### src/rtl/cft_reset_pkg.sv
// Shared types and defaults for the processor reset sequencer.
// Holds the sequencer state enum, parameter defaults and counter sizing.
package cft_reset_pkg;

    typedef enum logic [2:0] {
        HOLD     = 3'd0,
        REL_BUS  = 3'd1,
        REL_REGS = 3'd2,
        BOOT     = 3'd3,
        RUN      = 3'd4,
        FAIL     = 3'd5
    } rseq_state_t;

    localparam int STAGE_CYCLES_DEF = 16;
    localparam int ACK_TIMEOUT_DEF  = 1024;

    // Wide enough for the larger terminal value, with one spare bit.
    function automatic int rseq_cnt_width(input int a, input int b);
        int m;
        m = (a > b) ? a : b;
        return $clog2(m) + 1;
    endfunction

endpackage

### src/rtl/reset_stage_counter.sv
// Clear/enable counter that saturates at a programmable terminal value.
// Ports: clk, rst (async high), clr, en, term -> count, at_term.
module reset_stage_counter
    import cft_reset_pkg::*;
#(
    parameter int W = 4
) (
    input  logic         clk,
    input  logic         rst,
    input  logic         clr,
    input  logic         en,
    input  logic [W-1:0] term,
    output logic [W-1:0] count,
    output logic         at_term
);

    logic [W-1:0] count_q;
    logic [W-1:0] count_d;

    assign at_term = (count_q == term);
    assign count   = count_q;

    // Clear wins over enable; counting stops at the terminal value.
    always_comb begin
        count_d = count_q;
        if (clr) begin
            count_d = '0;
        end else if (en && !at_term) begin
            count_d = count_q + W'(1);
        end
    end

    always_ff @(posedge clk or posedge rst) begin
        if (rst) begin
            count_q <= '0;
        end else begin
            count_q <= count_d;
        end
    end

endmodule

### src/rtl/reset_sequencer.sv
// Releases bus, register file and control unit resets in order, then
// runs the boot handshake. Ports: clk, reset, resetting, boot_ack ->
// rst_bus, rst_regs, rst_ctl, boot_req, running, boot_fail.
module reset_sequencer
    import cft_reset_pkg::*;
#(
    parameter int STAGE_CYCLES = STAGE_CYCLES_DEF,
    parameter int ACK_TIMEOUT  = ACK_TIMEOUT_DEF
) (
    input  logic clk,
    input  logic reset,
    input  logic resetting,
    input  logic boot_ack,
    output logic rst_bus,
    output logic rst_regs,
    output logic rst_ctl,
    output logic boot_req,
    output logic running,
    output logic boot_fail
);

    localparam int CW = rseq_cnt_width(STAGE_CYCLES, ACK_TIMEOUT);
    localparam logic [CW-1:0] STAGE_TERM = CW'(STAGE_CYCLES - 1);
    localparam logic [CW-1:0] ACK_TERM   = CW'(ACK_TIMEOUT - 1);

    rseq_state_t state_q, state_d;

    logic          cnt_clr;
    logic          cnt_en;
    logic [CW-1:0] cnt_term;
    logic [CW-1:0] cnt_val;
    logic          cnt_at_term;

    logic rst_bus_q, rst_bus_d;
    logic rst_regs_q, rst_regs_d;
    logic rst_ctl_q, rst_ctl_d;
    logic boot_req_q, boot_req_d;
    logic running_q, running_d;
    logic boot_fail_q, boot_fail_d;

    reset_stage_counter #(
        .W(CW)
    ) u_cnt (
        .clk    (clk),
        .rst    (reset),
        .clr    (cnt_clr),
        .en     (cnt_en),
        .term   (cnt_term),
        .count  (cnt_val),
        .at_term(cnt_at_term)
    );

    always_comb begin
        state_d  = state_q;
        cnt_en   = 1'b0;
        cnt_term = STAGE_TERM;
        unique case (state_q)
            HOLD: begin
                cnt_en = 1'b1;
                if (cnt_at_term) state_d = REL_BUS;
            end
            REL_BUS: begin
                cnt_en = 1'b1;
                if (cnt_at_term) state_d = REL_REGS;
            end
            REL_REGS: begin
                cnt_en = 1'b1;
                if (cnt_at_term) state_d = BOOT;
            end
            BOOT: begin
                cnt_en   = 1'b1;
                cnt_term = ACK_TERM;
                // Ack beats a timeout landing on the same edge.
                if (boot_ack) begin
                    state_d = RUN;
                end else if (cnt_at_term) begin
                    state_d = FAIL;
                end
            end
            RUN:     state_d = RUN;
            FAIL:    state_d = FAIL;
            default: state_d = HOLD;
        endcase

        // resetting overrides every other transition.
        if (resetting) state_d = HOLD;

        // Every stage starts counting from zero.
        cnt_clr = resetting || (state_d != state_q);

        // Outputs are registered images of the next state.
        rst_bus_d   = (state_d == HOLD);
        rst_regs_d  = (state_d == HOLD) || (state_d == REL_BUS);
        rst_ctl_d   = !((state_d == BOOT) || (state_d == RUN));
        boot_req_d  = (state_d == BOOT);
        running_d   = (state_d == RUN);
        boot_fail_d = (state_d == FAIL);
    end

    always_ff @(posedge clk or posedge reset) begin
        if (reset) begin
            state_q     <= HOLD;
            rst_bus_q   <= 1'b1;
            rst_regs_q  <= 1'b1;
            rst_ctl_q   <= 1'b1;
            boot_req_q  <= 1'b0;
            running_q   <= 1'b0;
            boot_fail_q <= 1'b0;
        end else begin
            state_q     <= state_d;
            rst_bus_q   <= rst_bus_d;
            rst_regs_q  <= rst_regs_d;
            rst_ctl_q   <= rst_ctl_d;
            boot_req_q  <= boot_req_d;
            running_q   <= running_d;
            boot_fail_q <= boot_fail_d;
        end
    end

    assign rst_bus   = rst_bus_q;
    assign rst_regs  = rst_regs_q;
    assign rst_ctl   = rst_ctl_q;
    assign boot_req  = boot_req_q;
    assign running   = running_q;
    assign boot_fail = boot_fail_q;

endmodule

### config.mk
export PLATFORM = ihp-sg13g2
export DESIGN_NAME = reset_sequencer
export DESIGN_NICKNAME = d
export VERILOG_FILES = /design/src/rtl/cft_reset_pkg.sv /design/src/rtl/reset_stage_counter.sv /design/src/rtl/reset_sequencer.sv
export SDC_FILE = /design/constraint.sdc
export NUM_CORES = 1
export LEC_CHECK = 0
export BUFFER_PORTS_ARGS = -buffer_cell sg13g2_buf_2
export CORE_AREA = 18 18 95 98
export CTS_BUF_LIST = sg13g2_buf_8
export DETAILED_ROUTE_END_ITERATION = 6
export DIE_AREA = 0 0 113 116
export GPL_TIMING_DRIVEN = 0
export SETUP_SLACK_MARGIN = 0.4
export SYNTH_ARGS = -nofsm -noshare
export SYNTH_HDL_FRONTEND = slang
export SYNTH_SLANG_ARGS = --single-unit
### constraint.sdc
create_clock -name clk -period 2.3 [get_ports clk]
set_input_delay 0.46 -clock clk [delete_from_list [all_inputs] [get_ports clk]]
set_output_delay 0.46 -clock clk [all_outputs]
set_load 0.01 [all_outputs]
* After elaboration in Yosys (flattened, before gate mapping) *
Cells that the tools add are included.
W data, S select, Z words.

storage, ports and cells
  register bits after elaboration = 20
  input port bits = 4
  word-level logic and storage cells = 41

cells by class
  add/sub/neg operators = 1
  equal/unequal tests = 11
  multiplexer cells = 11
  reductions and logical operators = 10

operators with widths
  cell                     count
  $mux W11                 2
  $mux W3                  6
  $pmux W3 S6              1
  $eq A3 B3 Y1 const B     4
  $add A11 B1 Y11 const B  1
  $eq A11 B10 Y1           1
  $mux W10                 1
  $eq A3 B2 Y1 const B     3
  $eq A3 B1 Y1 const B     2
  $logic_not A3 Y1         2
  $reduce_or A4 Y1         1
  $logic_or A1 B1 Y1       3
  $ne A3 B3 Y1             1
  $logic_not A1 Y1         2
  $reduce_bool A2 Y1       1
  $logic_and A1 B1 Y1      1
  $mux W1                  1

* Depth between registers and ports, before layout *
Gate-level depths: netlist of the first run.

  depth after elaboration = 10
  mapped depth = 7
  depth with buffers taken out = 5

* Modules after synthesis *
A second synthesis of the first run with hierarchy kept.

unflattened totals
  cell total of the unflattened synthesis = 136
  area total of the unflattened synthesis = 2189.9 um^2

by module, submodules not included
  module               times used  cells an instance  area an instance (um^2)  seq. area each (um^2)
  reset_stage_counter  1           79                 1324.5                   538.9
  reset_sequencer      1           57                 865.4                    440.9

* Worst setup path before layout of the first run *
Ideal clock, no wire load.

  path type = input to register
  start point = input boot_ack
  end point = register u_cnt.count_q[1] (netlist: u_cnt.count[1])
  library setup time = 130 ps
  arrival time = 970 ps
  required time = 2170 ps
  path slack = 1201 ps
  stages = 5
  buffers on the path = 1
  cells stage by stage = a21o_1 > a21oi_1 > nand3b_1 > buf_8 > nor3_1

on the way
  cells in the longest elaborated chain, start to end = 6
  elaborated cells between the ends (all ways) = 7

ends and longest elaborated chain
  element                                                line                       source
  start, declared                                        reset_sequencer.sv:13      input logic boot_ack,
  $mux W3 (*)                                            reset_sequencer.sv:74      if (boot_ack) begin
  $pmux W3 S6 (*)                                        reset_sequencer.sv:57      unique case (state_q)
  $mux W3 (*)                                            reset_sequencer.sv:86      if (resetting) state_d = HOLD;
  $ne A3 B3 Y1 (*)                                       reset_sequencer.sv:89      cnt_clr = resetting || (state_d != state_q);
  $logic_or A1 B1 Y1 (*)                                 reset_sequencer.sv:89
  $mux W11 / $reduce_bool A2 Y1 (equally long branches)  n/a
  end signal, assigned                                   reset_stage_counter.sv:37  count_q <= count_d;
  end, declared                                          reset_stage_counter.sv:17  logic [W-1:0] count_q;

Mark *: on every way between the ends. The rest lies on a longest branch, timed or not.
A chain may end at the register's enable or synchronous reset.

* Final worst setup path of the first run *
  start point = register u_cnt.count_q[2] (netlist: u_cnt.count[2])
  end point = register u_cnt.count_q[2] (netlist: u_cnt.count[2])

on the way
  cells in the longest elaborated chain, start to end = 8
  elaborated cells between the ends (all ways) = 16

ends and longest elaborated chain
  element                                                line                       source
  $eq A11 B10 Y1                                         reset_stage_counter.sv:20  assign at_term = (count_q == term);
  $mux W3                                                reset_sequencer.sv:76      end else if (cnt_at_term) begin
  $mux W3                                                reset_sequencer.sv:74
  $pmux W3 S6                                            reset_sequencer.sv:57
  $mux W3                                                reset_sequencer.sv:86
  $ne A3 B3 Y1                                           reset_sequencer.sv:89
  $logic_or A1 B1 Y1                                     reset_sequencer.sv:89
  $mux W11 / $reduce_bool A2 Y1 (equally long branches)  n/a

Parallel ways exist; a longest one is shown, timed or not. The select of a mux whose other input is x is not followed.

==> results.yml, run 1 <==
outcome:
  status: "completed"
place:
  hpwl_um: 2280
  placedCellCount: 133
  globalplace.congestion: 0.436
  port_buffers: 9
  place_ws_ns: 0.811
  dpl_cell_area_um2: 2080
clock_network:
  post-cts-setup-buffers: 0
  clkSlewWorstSetupHoldPaths_ns: 0.02
  cts-resized-gates: 0
  cts_tree: "built"
  holdBufCountCts: 0
  clockRootBuffer: "buf_8"
  h-tree-depth: 2
  clock_latency_ns: 0.14
  cts_max_path_buffers: 2
  cts.sinks: 20
  cts_buffers: 5
sta:
  finalHoldViolCount: 0
  fin_crit_ns: 1.49
  drv_fanout: 0
  tightest_slew_ns: 0.310
  setup_viol: 0
  slew_viol_final: 0
  rsz0062_at_grt: "false"
  clock.fmax_ghz: 0.671
  finClkSkew_ns: 0.00275
  relSlewSlack_pct: 87.6
  hold_slack_ns: 0.315
  layout_setup_ws_ns: 0.810
  period_share_pct: 64.8
  fin_setup_tns_ns: 0
final_layout:
  diodes: 0
  layout_commonest_cell: "dfrbpq_1"
  syn2layout_area_growth_pct: 11.6
  layout.nets: 144
  layout_common_cells: "dfrbpq_1 (20), nor2_1 (13), inv_1 (11)"
  final_cells: 138
  drive_gt1_share_pct: 15.9
  finish.instance_area_um2: 2200
worst_setup_path:
  critPathMaxFanout: 8
  max_stage_delay_ns: 0.24
  crit_family: "simple AND/OR/NAND/NOR gates"
  worstPathArrival_ns: 1.50
  slowest_stage: "nor4_2"
  path_cells: "nand3b_1 > nor4_2 > nand3b_1 > nand3b_1 > buf_8 > buf_1 > nor3_1"
  startpoint_type: "flop"
  crit_required_ns: 2.31
  path_class: "reg2reg"
  cpMostUsedCell: "nand3b_1"
  critical_path.n_buffers_inverters: 2
  cp-end-kind: "flop"
  critPathLaunch: "u_cnt.count[2]"
  reg2reg_from: "u_cnt.count[2]"
die:
  rows: 20
  core-area_um2: 5770
  die_h_um: 116
  die_w_um: 113
  start_util_pct: 34.2
  fp.dieArea_um2: 13100
  ios: 10
  taps: 0
drt:
  wl_per_cell_um: 22.2
  vias: 869
  drc: 0
  drt-pass1-iter-count: 4
  totalWireLength_um: 3060
  ant_nets: 0
  via_per_inst: 6.30
  dr.first_iter.drc_count: 115
min_path:
  hp-start: "u_cnt.count[3]"
  hp-class: "reg2reg"
global_route:
  antenna_found_initial: 0
  grt_pass1_wl_um: 5140
  globalRoute.totalOverflow: 0
  grt_max_degree: 9
  grt_pass1_vias: 863
  track_usage_pct: 3.55
logic_synthesis:
  netlist.area_leader.share_pct: 49.7
  ys_seq_area_share_pct: 49.7
  synthCells: 120
  syn_nets: 124
  synthTopCellsByArea: "dfrbpq_1 (50%), nor2_1 (4.8%), a21oi_1 (4.6%), nand4_1 (3.9%), xor2_1 (3.7%)"
  yosysWarnings: 1
  synth.largest_area_cell: "dfrbpq_1"
  synth.avg_cell_area_um2: 16.4
  ys_ff_latch: 20
  synthFlopType: "dfrbpq_1"
  syn_area_um2: 1970
  yosysUniqueCellTypes: 27
flow_run:
  cap_violations: 0
power:
  ir_drop_v: 0.00170
  power_density_nw_per_um2: 338
  leakage_uw: 0.231
==> final timing paths <==
kind / end / slack [ns] / cells after the start
worst max-delay path: u_cnt.count[2] / 0.81 / 7
worst min-delay path: u_cnt.count[3] / 0.31 / 2
worst max register to register: u_cnt.count[2] / 0.81 / 7
worst min register to register: u_cnt.count[3] / 0.31 / 2
max in group asynchronous: state_q[2] / 1.46 / 3
min in group asynchronous: u_cnt.count[6] / 0.70 / 3
==> metrics by stage <==
| step | util, % | total power, µW |
|---|---|---|
| after floorplan | - | 492 |
| after global placement | 35.6 | 498 |
| after detailed placement | 36.1 | 500 |
| after CTS | 38.1 | 751 |
| after global routing | 38.1 | 767 |
| final | 38.1 | 744 |
==> state kept, by name, summed over array words and instances (netlist names) <==
name,count
u_cnt.count,11
state_q,3
boot_fail,1
boot_req,1
rst_bus,1
rst_ctl,1
rst_regs,1
running,1
==> power by group <==
part / switching (µW) / internal [µW]
combinational: 11.6 / 7.12
sequential: 2.62 / 475
clock: 87.8 / 160
total: 102 / 642
==> kinds of logic after synthesis <==
kind of cell / Yosys count / synth area share (%)
AND/OR/NAND/NOR: 64 / 32.5
flip-flops: 20 / 49.7
AO/OA/AOI/OAI: 17 / 8.28
buffers and inverters: 13 / 4.97
XOR/XNOR: 5 / 3.68
multiplexers: 1 / 0.920
==> layer usage <==
layer   global-route usage (%)  wire length (µm)  vias up
Metal1                       -                 -      472
Metal2                    9.15              1700      391
Metal3                    5.43              1330        6
Metal4                       0                33        0
Metal5                       0                 0        -
==> cell type report <==
cell class              instances  area [µm²]
multi-input cells              87         894
plain buffers                   2        38.1
repair buffers                 13         111
clock buffers                   5         118
inverters                      11        59.9
flip-flops and latches         20         980
fillers                       376        3570
==> cell usage after synthesis (all sizes together) (4+ instances only) <==
| master | instances |
|---|---|
| a21oi | 11 |
| dfrbpq | 20 |
| inv | 11 |
| nand2 | 5 |
| nand3 | 4 |
| nand3b | 5 |
| nand4 | 7 |
| nor2 | 13 |
| nor3 | 6 |
| nor4 | 5 |
| o21ai | 5 |
| or2 | 4 |
| xor2 | 5 |
==> tightest hold or removal path, cell delays in order, from the launching register on <==
cell	delay (ns)
dfrbpq_1	0.19
a21oi_1	0.05
nor3_1	0.04
Power figures use the tool's default switching activity.
==> run 2, diff against run 1 <==
==> constraint.sdc (replaced) <==
create_clock -name clk -period 1.4 [get_ports clk]
set_input_delay 0.28 -clock clk [delete_from_list [all_inputs] [get_ports clk]]
set_output_delay 0.28 -clock clk [all_outputs]
set_load 0.01 [all_outputs]
==> run 2 against run 1 <==
- combinational power increased by 130%
- sequential share of layout area decreased by 7.3 points
- highest routed layer unchanged
- maximum frequency increased by 20%
- design area increased by 22%
- cell count increased by 32%
- critical endpoint unchanged
==> results.yml, run 2 (synthesis results as in run 1) <==
outcome:
  status: "completed"
final_layout:
  finish.instance_area_um2: 2670
  diodes: 0
  largest_reg_flops: 11
  syn2layout_area_growth_pct: 35.6
  drive_gt1_share_pct: 28.6
  final_cells: 182
  fin_util_pct: 46.4
  fillCellCount: 347
  layout.nets: 185
  layout_commonest_cell: "buf_1"
  layout_common_cells: "buf_1 (38), inv_1 (14), buf_2 (14)"
worst_setup_path:
  crit_family: "simple AND/OR/NAND/NOR gates"
  reg2reg_from: "u_cnt.count[7]"
  cp-end-kind: "flop"
  rr_worst_depth: 9
  startpoint_type: "flop"
  path_class: "reg2reg"
  path_cells: "nand4_1 > buf_2 > buf_1 > or3_1 > a21oi_1 > nand3b_1 > buf_8 > buf_16 > nor3_1"
  worstPathArrival_ns: 1.27
  critical_path.n_buffers_inverters: 4
  slowest_stage: "dfrbpq_2"
  critPathMaxFanout: 8
  max_stage_delay_ns: 0.20
  critPathLaunch: "u_cnt.count[7]"
  crit-reg2reg-capture: "u_cnt.count[2]"
  crit_required_ns: 1.43
  rrSetupSlack_ns: 0.16
clock_network:
  cts.sinks: 20
  cts_max_path_buffers: 2
  clkSlewWorstSetupHoldPaths_ns: 0.03
  clockRootBuffer: "buf_8"
  clock_latency_ns: 0.14
  cts_tree: "built"
  h-tree-depth: 2
  holdBufCountCts: 0
  cts_buffers: 5
sta:
  fin_crit_ns: 1.24
  slew_viol_final: 0
  hold_slack_ns: 0.295
  tightest_slew_ns: 0.227
  clock.fmax_ghz: 0.804
  setup_viol: 0
  finalHoldViolCount: 0
  drv_fanout: 0
  relSlewSlack_pct: 90.9
  rsz0062_at_grt: "true"
  finClkSkew_ns: 0.00235
  period_share_pct: 88.8
die:
  die_w_um: 113
  core-area_um2: 5770
  fp.dieArea_um2: 13100
  die_h_um: 116
  rows: 20
  start_util_pct: 34.2
  taps: 0
  ios: 10
drt:
  ant_nets: 0
  drt-pass1-iter-count: 4
  wl_metal3_um: 1460
  via_per_inst: 5.93
  vias: 1079
  drc: 0
  dr.first_iter.drc_count: 145
  totalWireLength_um: 3880
  route.metal4.wl_um: 294
  metal2Wirelength_um: 2120
  wl_per_cell_um: 21.3
place:
  hpwl_um: 2250
  placedCellCount: 133
  port_buffers: 9
  dpl_cell_area_um2: 2110
  globalplace.congestion: 0.436
min_path:
  min_path_cells: 2
  hp-start: "resetting"
  min_to: "rst_bus"
  hp-class: "in2reg"
global_route:
  antenna_found_initial: 0
  grt_pass1_wl_um: 6260
  grt_max_degree: 9
  grt_pass1_vias: 1026
  globalRoute.totalOverflow: 0
  track_usage_pct: 4.28
power:
  total_power_uw: 1250
  ir_drop_v: 0.00300
  power_density_nw_per_um2: 469
  leakage_uw: 0.209
flow_run:
  cap_violations: 0
run 2: worst max path at each step:
| stage | end | slack [ns] | cells past startpoint |
|---|---|---|---|
| 4_1_cts | boot_fail | 0.22 | 8 |
| 2_1_floorplan | u_cnt.count[0] | 0.32 | 7 |
| 5_1_grt | u_cnt.count[2] | 0.06 | 9 |
| 6_report | u_cnt.count[2] | 0.16 | 9 |
| 3_3_place_gp | u_cnt.count[2] | 0.16 | 6 |
| 3_5_place_dp | u_cnt.count[2] | -0.07 | 7 |
run 2: final cells by class:
class | instances | area, µm² | area share (%)
buffer | 2 | 38.1 | 1.42
timing repair buffer | 54 | 472 | 17.6
clock buffer | 5 | 118 | 4.41
sequential | 20 | 996 | 37.2
inverter | 11 | 59.9 | 2.24
clock inverter | 3 | 16.3 | 0.611
multi-input combinational | 87 | 974 | 36.4
run 2: power by group:
group,switching [µW],total [µW],internal [µW]
clock,154,423,269
combinational,23.6,43.9,20.3
sequential,4.32,787,782
total,182,1250,1070
run 2: metal layers:
metal   global-route usage, %  part of all wire [%]
Metal2                   11.7                    55
Metal4                      0                   7.6
Metal3                   6.05                    38
Metal5                      0                     0
run 2: per-stage QoR:
step / setup WS (ns) / setup TNS [ns]
floorplan: 0.324 / 0
finish: 0.157 / 0
detailed placement: -0.0652 / -0.418
CTS: 0.218 / 0
global route: 0.0591 / 0
global placement: 0.165 / 0
run 2: what timing repair did:
action	4_1_cts	5_1_grt
resized for setup	16	8
gates cloned	0	0
pin swaps	18	13
endpoints found under the setup margin	20	20
setup buffers	30	11
